`src/rtl/lcd_write_sequencer.sv`:
```
// Character-LCD write sequencer: power-on init list, then one byte per valid/ready handshake.
// Optional macro LCD_LINE_WRAP_EN adds column/line tracking with automatic set-address commands.
module lcd_write_sequencer #(
  parameter int unsigned SETUP_CYC = 32'd2,
  parameter int unsigned EN_CYC    = 32'd12,
  parameter int unsigned HOLD_CYC  = 32'd2,
  parameter int unsigned CMD_WAIT  = 32'd2000,
  parameter int unsigned CLR_WAIT  = 32'd82000,
  parameter int unsigned PWR_WAIT  = 32'd750000
) (
  input  logic       clk,
  input  logic       rst,
  input  logic       req_valid,
  input  logic       req_rs,
  input  logic [7:0] req_data,
  output logic       req_ready,
  output logic       init_done,
  output logic       lcd_rs,
  output logic       lcd_rw,
  output logic       lcd_en,
  output logic [7:0] lcd_d
);

  typedef enum logic [2:0] {
    ST_PWR   = 3'd0,
    ST_SETUP = 3'd1,
    ST_ENHI  = 3'd2,
    ST_HOLD  = 3'd3,
    ST_WAIT  = 3'd4,
    ST_IDLE  = 3'd5
  } state_t;

  localparam logic [2:0] INIT_LAST = 3'd5;

  state_t      state_r;
  logic [31:0] cnt_r;
  logic [2:0]  init_idx_r;

`ifdef LCD_LINE_WRAP_EN
  logic [3:0]  col_r;
  logic        line_r;
  logic        wrap_pend_r;
`endif

  function automatic logic [7:0] init_byte(input logic [2:0] idx);
    logic [7:0] b;
    case (idx)
      3'd0, 3'd1, 3'd2: b = 8'h38;
      3'd3:             b = 8'h0C;
      3'd4:             b = 8'h01;
      3'd5:             b = 8'h06;
      default:          b = 8'h38;
    endcase
    return b;
  endfunction

  // Clear and home commands need the long execution wait.
  function automatic logic [31:0] wait_len(input logic rs, input logic [7:0] d);
    logic [31:0] w;
    if (!rs && (d == 8'h01 || d == 8'h02 || d == 8'h03)) begin
      w = CLR_WAIT;
    end else begin
      w = CMD_WAIT;
    end
    return w;
  endfunction

  assign lcd_rw = 1'b0;

  // Sequencer FSM: shared delay counter, bus outputs and handshake all registered here.
  always_ff @(posedge clk or posedge rst) begin
    if (rst) begin
      state_r     <= ST_PWR;
      cnt_r       <= 32'd0;
      init_idx_r  <= 3'd0;
      req_ready   <= 1'b0;
      init_done   <= 1'b0;
      lcd_rs      <= 1'b0;
      lcd_en      <= 1'b0;
      lcd_d       <= 8'h00;
`ifdef LCD_LINE_WRAP_EN
      col_r       <= 4'd0;
      line_r      <= 1'b0;
      wrap_pend_r <= 1'b0;
`endif
    end else begin
      case (state_r)
        // Power-up delay counts up from the reset value of the counter.
        ST_PWR: begin
          if (cnt_r == PWR_WAIT - 32'd1) begin
            state_r    <= ST_SETUP;
            cnt_r      <= SETUP_CYC - 32'd1;
            init_idx_r <= 3'd0;
            lcd_rs     <= 1'b0;
            lcd_d      <= init_byte(3'd0);
          end else begin
            cnt_r <= cnt_r + 32'd1;
          end
        end

        ST_IDLE: begin
          if (req_valid && req_ready) begin
            state_r   <= ST_SETUP;
            cnt_r     <= SETUP_CYC - 32'd1;
            lcd_rs    <= req_rs;
            lcd_d     <= req_data;
            req_ready <= 1'b0;
`ifdef LCD_LINE_WRAP_EN
            if (req_rs) begin
              col_r       <= col_r + 4'd1;
              wrap_pend_r <= (col_r == 4'd15);
            end else if (req_data == 8'h01 || req_data == 8'h02 || req_data == 8'h03) begin
              col_r  <= 4'd0;
              line_r <= 1'b0;
            end else if (req_data[7]) begin
              col_r  <= req_data[3:0];
              line_r <= req_data[6];
            end else begin
              col_r <= col_r;
            end
`endif
          end else begin
            req_ready <= init_done;
          end
        end

        ST_SETUP: begin
          if (cnt_r == 32'd0) begin
            state_r <= ST_ENHI;
            cnt_r   <= EN_CYC - 32'd1;
            lcd_en  <= 1'b1;
          end else begin
            cnt_r <= cnt_r - 32'd1;
          end
        end

        ST_ENHI: begin
          if (cnt_r == 32'd0) begin
            state_r <= ST_HOLD;
            cnt_r   <= HOLD_CYC - 32'd1;
            lcd_en  <= 1'b0;
          end else begin
            cnt_r <= cnt_r - 32'd1;
          end
        end

        ST_HOLD: begin
          if (cnt_r == 32'd0) begin
            state_r <= ST_WAIT;
            cnt_r   <= wait_len(lcd_rs, lcd_d) - 32'd1;
          end else begin
            cnt_r <= cnt_r - 32'd1;
          end
        end

        // End of execution wait chooses the next init entry, an inserted command, or IDLE.
        ST_WAIT: begin
          if (cnt_r == 32'd0) begin
            if (!init_done) begin
              if (init_idx_r == INIT_LAST) begin
                state_r   <= ST_IDLE;
                init_done <= 1'b1;
                req_ready <= 1'b1;
              end else begin
                state_r    <= ST_SETUP;
                cnt_r      <= SETUP_CYC - 32'd1;
                init_idx_r <= init_idx_r + 3'd1;
                lcd_rs     <= 1'b0;
                lcd_d      <= init_byte(init_idx_r + 3'd1);
              end
            end
`ifdef LCD_LINE_WRAP_EN
            else if (wrap_pend_r) begin
              state_r     <= ST_SETUP;
              cnt_r       <= SETUP_CYC - 32'd1;
              lcd_rs      <= 1'b0;
              lcd_d       <= line_r ? 8'h80 : 8'hC0;
              line_r      <= ~line_r;
              wrap_pend_r <= 1'b0;
            end
`endif
            else begin
              state_r   <= ST_IDLE;
              req_ready <= 1'b1;
            end
          end else begin
            cnt_r <= cnt_r - 32'd1;
          end
        end

        default: begin
          state_r   <= ST_PWR;
          cnt_r     <= 32'd0;
          lcd_en    <= 1'b0;
          req_ready <= 1'b0;
        end
      endcase
    end
  end

endmodule
```
`config.mk`:
```
export PLATFORM = ihp-sg13g2
export DESIGN_NAME = lcd_write_sequencer
export DESIGN_NICKNAME = d
export VERILOG_FILES = /design/src/rtl/lcd_write_sequencer.sv
export SDC_FILE = /design/constraint.sdc
export NUM_CORES = 1
export LEC_CHECK = 0
export BUFFER_PORTS_ARGS = -buffer_cell sg13g2_buf_4
export CORE_UTILIZATION = 25
export CTS_CLUSTER_DIAMETER = 50
export DETAILED_ROUTE_END_ITERATION = 8
export PLACE_DENSITY = 0.47
export SKIP_CTS_REPAIR_TIMING = 1
export SYNTH_ARGS = -nofsm -noshare
export SYNTH_HDL_FRONTEND = slang
export SYNTH_SLANG_ARGS = --single-unit
```
`constraint.sdc`:
```
create_clock -name clk -period 3.32 [get_ports clk]
set_input_delay 0.332 -clock clk [delete_from_list [all_inputs] [get_ports clk]]
set_output_delay 0.332 -clock clk [all_outputs]
set_load 0.1 [all_outputs]
```
==> results.md, run 1 <==
- Outcome: finished clean
- Critical path, cell by cell: nor4_2, nand4_1, nor3_2, buf_1, a21o_1, nand3_1, buf_1, mux2_1
- Min-delay worst type: reg -> reg
- Share of cells above drive strength 1: 0.07209
- CP max FO: 8
- CTS tree: built
- Starting DRC count in detailed routing: 220
- Die ar.: about 43,000 sq um
- Achievable frequency: around 0.44 GHz
- Rel. slew slack: 0.7901
- Post-layout min period: ~2.3 ns
- Hold WS: 0.3313 ns
- HPWL after DPL: approximately 13,000 microns
- Worst Path Required: roughly 3.4 ns
- Vias in the first global route: a little over 4,000
- Reg2reg start: cnt_r[24]$_DFFE_PP0P_
- Final hold vios: 0
- Maximum vdd drop: a little under 2 mV
- Worst R2R Path Depth: 8
- Routed vias/inst: 7.445
- Clock buffer count from CTS: 9
- Maximum level of the CTS H-tree: 3
- Gr ovfl total: 0
- CTS Buffer Depth: 2
- Max-fanout violation count: 0
- Seq/Total Area, Yosys: 0.3334
- Flops & latches, synth: 50
- # rows: 44
- Synth unique cells: 34
- GRT Total Usage: 0.05309
- Max Cap Viol: 0
- Cell taking the most area after synthesis: dfrbpq_1
- Final setup vio count: 0
- CP top delay family: simple AND/OR/NAND/NOR gates
- CP peak stage delay: 0.41 ns
- Pwr Total: roughly 0.0012 W
- Slowest cell on the critical path: nand4_1
- Syn Std Cell Area: roughly 7300 sq um
- Worst Setup End Kind: flip-flop
- Post-Synthesis Cells: 517
- # clock sinks: 50
- Gp weighted congestion: between 0.5 and 0.6
- WP data arrival: around 2.3 ns
- Synthesized area per cell: around 14 sq um
- Share of the synthesized area in the top cell type: 0.3334
- Hold path depth: 1
- Die height: 206.4 microns
- Clk pin slew, worst setup/hold paths: ~0.030 ns
- Setup Skew: 0.004817 ns
- Root Driver: buf_8
- Setup TNS after final layout: 0 ns
- Reg-to-Reg End: lcd_d[6]$_DFFE_PP0P_
- Antenna Nets Post-Route: 0
- Avg WL per Cell: slightly above 30 microns
- Final max-slew violation count: 0
- Vias: approximately 4,000
- Pin count of the biggest net entering global routing: 9
- IO buf count: 23
- Critical path type: reg -> reg
- Worst hold path startpoint: lcd_d[7]$_DFFE_PP0P_
- Metal2 wire length: 8181 microns
- Ys Warns: 1
- Area Growth Syn to Fin: 2.272%
- Clock insertion delay at the later pin of the skew report: 0.18 ns
- Period Utilization, post-route: 0.6821
- Leakage Power: 1325 nW
- Initial core utilization: 0.2585
- CP dominant cell by count: buf_1
- Non-Filler Instances: 541
- Total power divided by cell area: 154.2 nW/um^2
- CP bufs+invs: 2
- Unrepaired setup endpoints after global routing: false
- Die X: between 200 and 250 microns
- Hold Path End: lcd_d[7]$_DFFE_PP0P_
- Taps Inserted: 0
- R2R Setup Slk: around 1.1 ns
- # placed instances: between 500 and 600
- Pin slew with the least headroom to its limit: 0.5263 ns
- Top Ports: 25
- Nets@finish: 549
- Number of diodes: 0
- DR pass1 iterations: 4
- Drt total wl: roughly 16,000 microns
- CP startpoint kind: flip-flop
- Post-layout util: 0.2644
- Core Area: roughly 28,000 sq um
- Syn Nets: roughly 530
- WL Metal3: ~7800 microns
- Top cells by area, synth: dfrbpq_1, a221oi_1, a21oi_1
- Post-route DRC: 0
- Metal4 routed WL: a little under 400 microns
- Global-route wire length before repair: about 27,000 microns
- Initial antenna violation count: 0
==> logic make-up after synthesis <==
kind of cell              count (synthesis)  synth area share
and+or+nand+nor                         244            0.3238
muxes                                    11           0.03260
other                                     1         0.0009879
xor gates and xnor gates                  2          0.003952
DFF                                      50            0.3334
AOI/OAI and AO/OA                       126            0.1857
buffers and inverters                    83            0.1195
==> per-stage QoR <==
step                      instance area [sq um]  worst slack (ns)
after floorplan                            7347             1.805
after global placement                     7268             1.187
after detailed placement                   7268             1.067
after CTS                                  7513             1.059
after global routing                       7513            0.8126
final                                      7513             1.055
==> synthesized netlist by cell type, drive strengths merged <==
cell type  count
xor2           1
o21ai         38
nor2b          5
or4            9
and3          11
a21oi         39
buf           64
nand3b         4
nand3         28
mux4           2
nand2         33
and2          15
tielo          1
xnor2          1
a221oi        31
nand2b        10
nor3          38
or3            6
nor2          41
a22oi          7
or2            4
nand4         18
a21o          11
mux2           9
and4           8
nor4          14
dfrbpq        50
inv           19
==> layout make-up <==
type	instances	area [sq um]
fillers	2001	20910
tie cells	1	7.258
clock buffers	9	212.3
inverters	19	103.4
flip-flops and latches	50	2449
repair buffers	73	696.7
clock inverters	6	32.66
multi-input cells	383	4012
==> power by group <==
group          internal (W)  switching (W)
combinational    0.00000765      0.0000119
sequential         0.000764              0
clock              0.000205       0.000169
total              0.000977       0.000181
==> metal layers <==
layer   track usage  part of all wire  vias up
Metal5            0                 0        -
Metal4    0.0002088             0.024        0
Metal3      0.08788              0.48       98
Metal2       0.1282              0.50     1959
Metal1            -                 -     1971
==> sequential cells by signal, indices dropped and copies added (netlist names) <==
register,flops
state_r,3
lcd_d,8
init_done,1
req_ready,1
init_idx_r,3
lcd_en,1
cnt_r,32
lcd_rs,1
==> cells in the final DEF (no fill, tap or decap), types with 4 or more instances in the layout <==
cell type   n
dfrbpq_1   50
and4_1      8
nand3_1    28
and2_1     15
buf_8       9
buf_1      50
nand2_1    33
or2_1       4
nor3_1     37
a221oi_1   31
inv_1      25
nor4_1      8
a21o_1     11
nand4_1    18
nor2_1     41
mux2_1      9
o21ai_1    38
nor4_2      6
nand2b_1   10
or4_1       9
nor2b_1     5
or3_1       6
a22oi_1     7
a21oi_1    39
nand3b_1    4
and3_1     11
buf_4      23
==> worst max path at each step <==
stage | startpoint | end | depth (start not counted)
2_1_floorplan | cnt_r[25]$_DFFE_PP0P_ | state_r[1]$_DFFE_PP0P_ | 10
3_3_place_gp | cnt_r[20]$_DFFE_PP0P_ | lcd_d[6]$_DFFE_PP0P_ | 8
3_5_place_dp | cnt_r[21]$_DFFE_PP0P_ | lcd_d[6]$_DFFE_PP0P_ | 8
4_1_cts | cnt_r[21]$_DFFE_PP0P_ | lcd_d[6]$_DFFE_PP0P_ | 8
5_1_grt | cnt_r[21]$_DFFE_PP0P_ | lcd_d[0]$_DFFE_PP0P_ | 8
6_report | cnt_r[24]$_DFFE_PP0P_ | lcd_d[6]$_DFFE_PP0P_ | 8
No activity file was read; power rests on OpenSTA's default activity.
==> run 2: changes to the inputs <==
Settings changed: ABC_AREA set to 1, PLACE_DENSITY 0.47 to 0.49.
Clock period 3.32 ns to 2 ns, I/O delays scaled along.
==> run 2 against run 1 <==
Compared with the run above:
- the flow now finishes with violations (negative setup slack)
- clock power is 67% higher
- synthesized cell count is 1.7% higher
- sequential share of layout area is 1.5 points lower
- combinational power is 70% higher
- wire length is 15% lower
- global-route usage is 0.55 points lower
- sequential cell count stayed put
- total power is 73% higher
==> results.md, run 2 <==
- Outcome: finished with violations
- Failing checks: negative setup slack
- Drt total wl: 13,960 microns (-15%)
- Unrepaired setup endpoints after global routing: true
- # clock sinks: 50 (unchanged)
- Total power divided by cell area: 253.5 nW/um^2 (+64%)
- IO buf count: 23 (unchanged)
- Maximum vdd drop: 2.936 mV (+49%)
- Die X: 196.2 microns (-4.9%)
- CP bufs+invs: 3 (+1)
- Initial antenna violation count: 0 (unchanged)
- Top cells by area, synth: dfrbpq_1, nand2_1, nand3_1
- Clock insertion delay at the later pin of the skew report: 0.18 ns (about the same)
- Critical path, cell by cell: nor2_2, nand3_1, nor2_2, nand2_2, nor2_2, nand4_1, nor3_2, nand4_1, nor3_2, nand4_1, buf_2, a21oi_2, nand3_1, buf_4, buf_1, o21ai_1
- CTS tree: built
- CP max FO: 5 (-3)
- HPWL after DPL: 10,780 microns (-14%)
- Pin slew with the least headroom to its limit: 0.2678 ns (-0.2585 ns)
- Post-synthesis xor/xnor area fraction: 0.02680 (+0.02285)
- Antenna Nets Post-Route: 0 (unchanged)
- Avg WL per Cell: 22.26 microns (-27%)
- Syn Nets: 538 (+1.7%)
- Achievable frequency: 0.4837 GHz (+9.5%)
- Share of cells above drive strength 1: 0.1770 (+0.1049)
- Commonest non-fill, non-tap cell in the layout: nand2_1
- Worst Setup SP: cnt_r[0]$_DFFE_PP0P_
- Flops & latches, synth: 50 (unchanged)
- Die height: 196.2 microns (-4.9%)
- Clock buffer count from CTS: 9 (unchanged)
- Gr ovfl total: 0 (unchanged)
- Post-Synthesis Cells: 526 (+1.7%)
- CP peak stage delay: 0.19 ns (-0.22 ns)
- Cell taking the most area after synthesis: dfrbpq_1
- Nets@finish: 634 (+15%)
- Worst Path Required: 2.05 ns (-1.33 ns)
- Fill cells: 1,778 (-11%)
- Post-synthesis mux area share: 0 (-0.03260)
- Most frequent cells in the layout: nand2_1, inv_1, buf_1, nor2_1, dfrbpq_1
- Final max-slew violation count: 0 (unchanged)
- Share of the synthesized area in the top cell type: 0.3769 (+0.04348)
- Most instantiated cells after synthesis: nand2_1, inv_1, nor2_1, dfrbpq_1, nand3_1
- Critical path type: reg -> reg
- # rows: 42 (-4.5%)
- Worst Setup End Kind: flip-flop
- Period Utilization, post-route: 1.034 (+0.3516)
- GRT Total Usage: 0.04759 (-0.005502)
- Starting DRC count in detailed routing: 174 (-21%)
- Metal4 routed WL: 175 microns (-55%)
- Pin count of the biggest net entering global routing: 9 (unchanged)
- Largest regs: cnt_r x32, lcd_d x8
- Taps Inserted: 0 (unchanged)
- Leakage Power: 1132 nW (-15%)
- Metal2 wire length: 7404 microns (-9.5%)
- Synthesized area per cell: 12.36 sq um (-13%)
- Maximum level of the CTS H-tree: 3 (unchanged)
- Ys Warns: 1 (unchanged)
- Die ar.: 38,510 sq um (-9.6%)
- CTS Buffer Depth: 2 (unchanged)
- Post-layout min period: 2.068 ns (-0.1971 ns)
- Post-layout util: 0.3095 (+0.04509)
- CP startpoint kind: flip-flop
- Global-route wire length before repair: 21,680 microns (-18%)
- Number of diodes: 0 (unchanged)
- WP data arrival: 2.12 ns (-0.21 ns)
- Most used DFF post-synth: dfrbpq_1
- Reg2reg start: cnt_r[0]$_DFFE_PP0P_
- Crit. path cell count: 16 (+8)
- DR pass1 iterations: 4 (unchanged)
- Simple logic cell fraction of the synthesized area: 0.3719 (+0.04809)
- Clk pin slew, worst setup/hold paths: 0.04 ns (about the same)
- Largest family of logic cells by synthesized area: simple AND/OR/NAND/NOR gates
- Syn Std Cell Area: 6499 sq um (-12%)
- Max FFs per register: 32 (unchanged)
- Area Growth Syn to Fin: 21.55%
- Seq/Total Area, Yosys: 0.3769 (+0.04348)
- CP top delay family: simple AND/OR/NAND/NOR gates
- Vias in the first global route: 3,642 (-11%)
- Pwr Total: 0.002002 W (+73%)
- Min-delay worst type: in -> reg
- Largest Register: cnt_r
- Setup TNS after final layout: -0.6789 ns (-0.6789 ns)
- CP Capture Point: lcd_d[0]$_DFFE_PP0P_
- Rel. slew slack: 0.8932 (+0.1031)
- Slowest cell on the critical path: dfrbpq_2
- Max-fanout violation count: 0 (unchanged)
- Max Cap Viol: 0 (unchanged)
- Setup Skew: 0.005810 ns (+0.0009934 ns)
- Initial core utilization: 0.2546 (-0.003907)
- Most frequent cell after synthesis: nand2_1
- Worst R2R Path Depth: 16 (+8)
- Reg-to-Reg End: lcd_d[0]$_DFFE_PP0P_
- Final hold vios: 0 (unchanged)
- WL Metal3: 6376 microns (-19%)
- Gp weighted congestion: 0.5065 (-0.59%)
- Final setup vio count: 26 (+26)
- Root Driver: buf_8
- Top Ports: 25 (unchanged)
- PnR worst setup slack: -0.06752 ns (-1.123 ns)
- R2R Setup Slk: -0.07 ns (-1.12 ns)
- Routed vias/inst: 5.828 (-22%)
- Synth unique cells: 31 (-8.8%)
- Core Area: 25,530 sq um (-10%)
- Compound-gate portion of the synthesized area: 0.1164 (-0.06934)
- Post-route DRC: 0 (unchanged)
- Vias: 3,654 (-9.3%)
run 2: changes by cell type after synthesis, moves of 9 or more:
| cell | change |
|---|---|
| nor2_1 | +13 |
| nand2_1 | +84 |
| inv_1 | +54 |
| a21oi_1 | -16 |
| or4_1 | -9 |
| xnor2_1 | +10 |
| buf_2 | -15 |
| and3_1 | -10 |
| and2_1 | -14 |
| a21o_1 | -9 |
| nor3_1 | -28 |
| nand3_1 | +17 |
| a221oi_1 | -28 |
| mux2_1 | -9 |
run 2: how the worst min path moves through the flow:
stage / start / cells after the start / endpoint / slack (ns)
finish: req_data[7] / 3 / lcd_d[7]$_DFFE_PP0P_ / 0.20
global route: req_data[7] / 3 / lcd_d[7]$_DFFE_PP0P_ / 0.20
CTS: req_data[7] / 3 / lcd_d[7]$_DFFE_PP0P_ / 0.18
detailed placement: cnt_r[30]$_DFFE_PP0P_ / 2 / cnt_r[30]$_DFFE_PP0P_ / 0.29
global placement: lcd_d[5]$_DFFE_PP0P_ / 2 / lcd_d[5]$_DFFE_PP0P_ / 0.30
floorplan: cnt_r[30]$_DFFE_PP0P_ / 2 / cnt_r[30]$_DFFE_PP0P_ / 0.28
run 2: power breakdown:
group / internal [W] / total (W) / switching, W
Clock: 0.000346 / 0.000626 / 0.000279
Combinational: 0.0000130 / 0.0000334 / 0.0000204
Sequential: 0.00134 / 0.00134 / 0
run 2: cell type report:
type | count | area [sq um] | share of cell area
flip-flops and latches | 50 | 2453 | 0.3105
clock inverters | 6 | 32.66 | 0.004134
multi-input cells | 375 | 3473 | 0.4396
inverters | 74 | 415.5 | 0.05260
tie cells | 1 | 7.258 | 0.0009187
repair buffers | 111 | 1299 | 0.1644
clock buffers | 10 | 219.5 | 0.02779
run 2: metrics by stage:
step	setup slack, ns	cells	hold slack (ns)	area [sq um]
CTS	-0.04556	599	0.1795	7303
floorplan	-0.07215	526	0.2757	6501
finish	-0.06752	627	0.2000	7900
detailed placement	-0.03201	583	0.2925	7051
global route	-0.2416	627	0.1967	7900
global placement	0.04925	583	0.2955	7051
run 2: kinds of logic after synthesis:
| kind of cell | count (synthesis) |
|---|---|
| other cells | 1 |
| buf+inv | 100 |
| xor+xnor | 12 |
| compound gates | 78 |
| flops | 50 |
| simple gates | 285 |
run 2: routing by layer:
metal   GRT usage  vias to the layer above  share of wire
Metal1          -                     1959              -
Metal2     0.1128                     1656           0.53
Metal3    0.08074                       39           0.46
Metal4          0                        0          0.013
Metal5          0                        -              0
run 2: worst reg2reg max path, stage delays in order, from the launching register on:
cell,delay [ns]
dfrbpq_2,0.19
nor2_2,0.06
nand3_1,0.12
nor2_2,0.10
nand2_2,0.06
nor2_2,0.06
nand4_1,0.15
nor3_2,0.13
nand4_1,0.17
nor3_2,0.15
nand4_1,0.11
buf_2,0.13
a21oi_2,0.09
nand3_1,0.11
buf_4,0.13
buf_1,0.08
o21ai_1,0.09
==> run 3: changes to the inputs <==
Settings changed: CORE_UTILIZATION 25 to 45, CTS_CLUSTER_SIZE set to 5, PLACE_DENSITY 0.49 to 0.73.
==> run 3 against run 2 <==
Compared with the run above:
- global-route usage is 2.3 points higher
- count of clock-buffer cells in the layout is 1 lower
- register-to-register slack worse by 0.03 ns
- setup slack worse by 0.032 ns
- clock skew is 0.00073 ns higher
- sequential share of layout area is 0.35 points lower
- highest routed layer unchanged
- via count is 4.3% higher
- the run still ends with negative setup slack unresolved
- cell count is 1.8% higher
- largest power group unchanged
- first-iteration DRC count is 51% higher
- worst hold slack worse by 0.064 ns
- total power is 11% lower
==> results.md, run 3 (synthesis results as in run 2) <==
- Drt total wl: 13,120 microns (-6.0%)
- Most frequent cells in the layout: nand2_1, inv_1, buf_1, nor2_1, dfrbpq_1
- Number of diodes: 0 (unchanged)
- Failing checks: negative setup slack
- Hold WS: 0.1363 ns (-0.06366 ns)
- Routed vias/inst: 5.975 (+2.5%)
- Unrepaired setup endpoints after global routing: true
- DR pass1 iterations: 5 (+1)
- Worst Setup End Kind: flip-flop
- Leakage Power: 420.8 nW (-63%)
- Comb pwr share: 0.017 (about the same)
- Core Area: 14,010 sq um (-45%)
- Taps Inserted: 0 (unchanged)
- NetSw: 0.0002525 W (-16%)
- Achievable frequency: 0.4764 GHz (-1.5%)
- Metal2 wire length: 6803 microns (-8.1%)
- Vias: 3,812 (+4.3%)
- Maximum level of the CTS H-tree: 3 (unchanged)
- CP startpoint kind: flip-flop
- Initial core utilization: 0.4640 (+0.2095)
- Total power divided by cell area: 222.4 nW/um^2 (-12%)
- PnR worst setup slack: -0.09923 ns (-0.03171 ns)
- Gp weighted congestion: 0.4928 (-2.7%)
- Metal4 routed WL: 539 microns (+210%)
- HPWL after DPL: 9585 microns (-11%)
- Pin slew with the least headroom to its limit: 0.2501 ns (-0.01769 ns)
- # rows: 31 (-26%)
- Nets@finish: 646 (+1.9%)
- Die X: 155.2 microns (-21%)
- Root Driver: buf_4
- Period Utilization, post-route: 1.050 (+0.01586)
- Setup Skew: 0.006536 ns (+0.0007262 ns)
- Gr ovfl total: 0 (unchanged)
- Largest regs: cnt_r x32, lcd_d x8
- Post-route DRC: 0 (unchanged)
- Largest Register: cnt_r
- Top Ports: 25 (unchanged)
- CTS tree: built
- Clock insertion delay at the later pin of the skew report: 0.24 ns (+0.06 ns)
- Clk pin slew, worst setup/hold paths: 0.05 ns (about the same)
- Antenna Nets Post-Route: 0 (unchanged)
- Die height: 155.2 microns (-21%)
- Die ar.: 24,080 sq um (-37%)
- IO buf count: 23 (unchanged)
- Max-fanout violation count: 0 (unchanged)
- Max FFs per register: 32 (unchanged)
- Area Growth Syn to Fin: 22.92%
- WL Metal3: 5776 microns (-9.4%)
- # clock sinks: 50 (unchanged)
- Maximum vdd drop: 4.440 mV (+51%)
- Worst Path Required: 2.10 ns (+0.05 ns)
- Final max-slew violation count: 0 (unchanged)
- Critical path type: reg -> reg
- Share of cells above drive strength 1: 0.1740 (-0.003052)
- WP data arrival: 2.20 ns (+0.08 ns)
- Max Cap Viol: 0 (unchanged)
- Clk pwr share: 0.230 (-0.083)
- Starting DRC count in detailed routing: 262 (+51%)
- Share of power burned in registers: 0.752 (+0.081)
- Pwr Total: 0.001777 W (-11%)
- Min-delay worst type: in -> reg
- Switching Share: 0.1421 (-0.007253)
- Outcome: finished with violations
- Initial antenna violation count: 0 (unchanged)
- Final hold vios: 0 (unchanged)
- Rel. slew slack: 0.9003 (+0.007056)
- GRT Total Usage: 0.07084 (+0.02325)
- CTS Buffer Depth: 2 (unchanged)
- Vias in the first global route: 3,590 (-1.4%)
- Int Pwr: 0.001524 W (-10%)
- Final setup vio count: 34 (+31%)
- Post-layout min period: 2.099 ns (+0.03171 ns)
- Avg WL per Cell: 20.56 microns (-7.6%)
- CP max FO: 4 (-1)
- Pin count of the biggest net entering global routing: 9 (unchanged)
- Commonest non-fill, non-tap cell in the layout: nand2_1
- Clock buffer count from CTS: 9 (unchanged)
- Global-route wire length before repair: 20,470 microns (-5.6%)
-- run 3: layout make-up --
class | count | area [sq um]
timing repair buffer | 123 | 1468
sequential | 50 | 2453
fill | 801 | 6017
clock inverter | 6 | 32.66
tie | 1 | 7.258
multi-input combinational | 375 | 3471
clock buffer | 9 | 130.6
inverter | 74 | 426.4
-- run 3: final timing paths --
check                                     start  slack, ns  depth (start not counted)                      to
setup reg to reg           cnt_r[1]$_DFFE_PP0P_       -0.1                         16  state_r[0]$_DFFE_PP0P_
hold reg to reg            lcd_d[1]$_DFFE_PP0P_       0.31                          2    lcd_d[1]$_DFFE_PP0P_
max in group asynchronous                   rst       1.20                          4    lcd_d[2]$_DFFE_PP0P_
hold / removal                           req_rs       0.14                          3      lcd_rs$_DFFE_PP0P_
setup / recovery           cnt_r[1]$_DFFE_PP0P_       -0.1                         16  state_r[0]$_DFFE_PP0P_
min in group asynchronous                   rst       0.28                          2    cnt_r[0]$_DFFE_PP0P_
-- run 3: worst max-delay path: stages (launching register included) --
cell and delay [ns]:
dfrbpq_2 0.21, nor2_2 0.08, nand3_1 0.11, nor2_2 0.10, nand2_2 0.06, nor2_2 0.07, nand4_1 0.15, nor3_2 0.12
nand4_1 0.15, nor3_2 0.14, nand4_1 0.10, buf_2 0.12, a21oi_2 0.07, buf_2 0.10, nand3_1 0.13, buf_4 0.13
o21ai_1 0.10
-- run 3: metal layers --
layer   track usage  vias to the layer above  share of wire
Metal1            -                     1981              -
Metal2       0.1727                     1725           0.52
Metal3       0.1154                      106           0.44
Metal4     0.001708                        0          0.041
Metal5            0                        -              0
-- run 3: stage by stage --
step / setup TNS, ns / utilization / setup slack (ns) / instances / cell area (sq um)
floorplan: -0.6348 / - / -0.07215 / 526 / 6501
global placement: 0 / 0.4981 / 0.008754 / 576 / 6976
detailed placement: -1.262 / 0.4981 / -0.06724 / 576 / 6976
CTS: -1.880 / 0.5098 / -0.07760 / 591 / 7140
global route: -8.907 / 0.5704 / -0.2558 / 638 / 7989
finish: -1.436 / 0.5704 / -0.09923 / 638 / 7989
-- run 3: power groups by stage --
stage	Sequential, W	Clock [W]	Combinational [W]
2_1_floorplan	0.00136	0	0.0000135
3_3_place_gp	0.00136	0	0.0000310
3_5_place_dp	0.00136	0	0.0000312
4_1_cts	0.00134	0.000423	0.0000315
5_1_grt	0.00133	0.000469	0.0000336
6_report	0.00134	0.000409	0.0000311
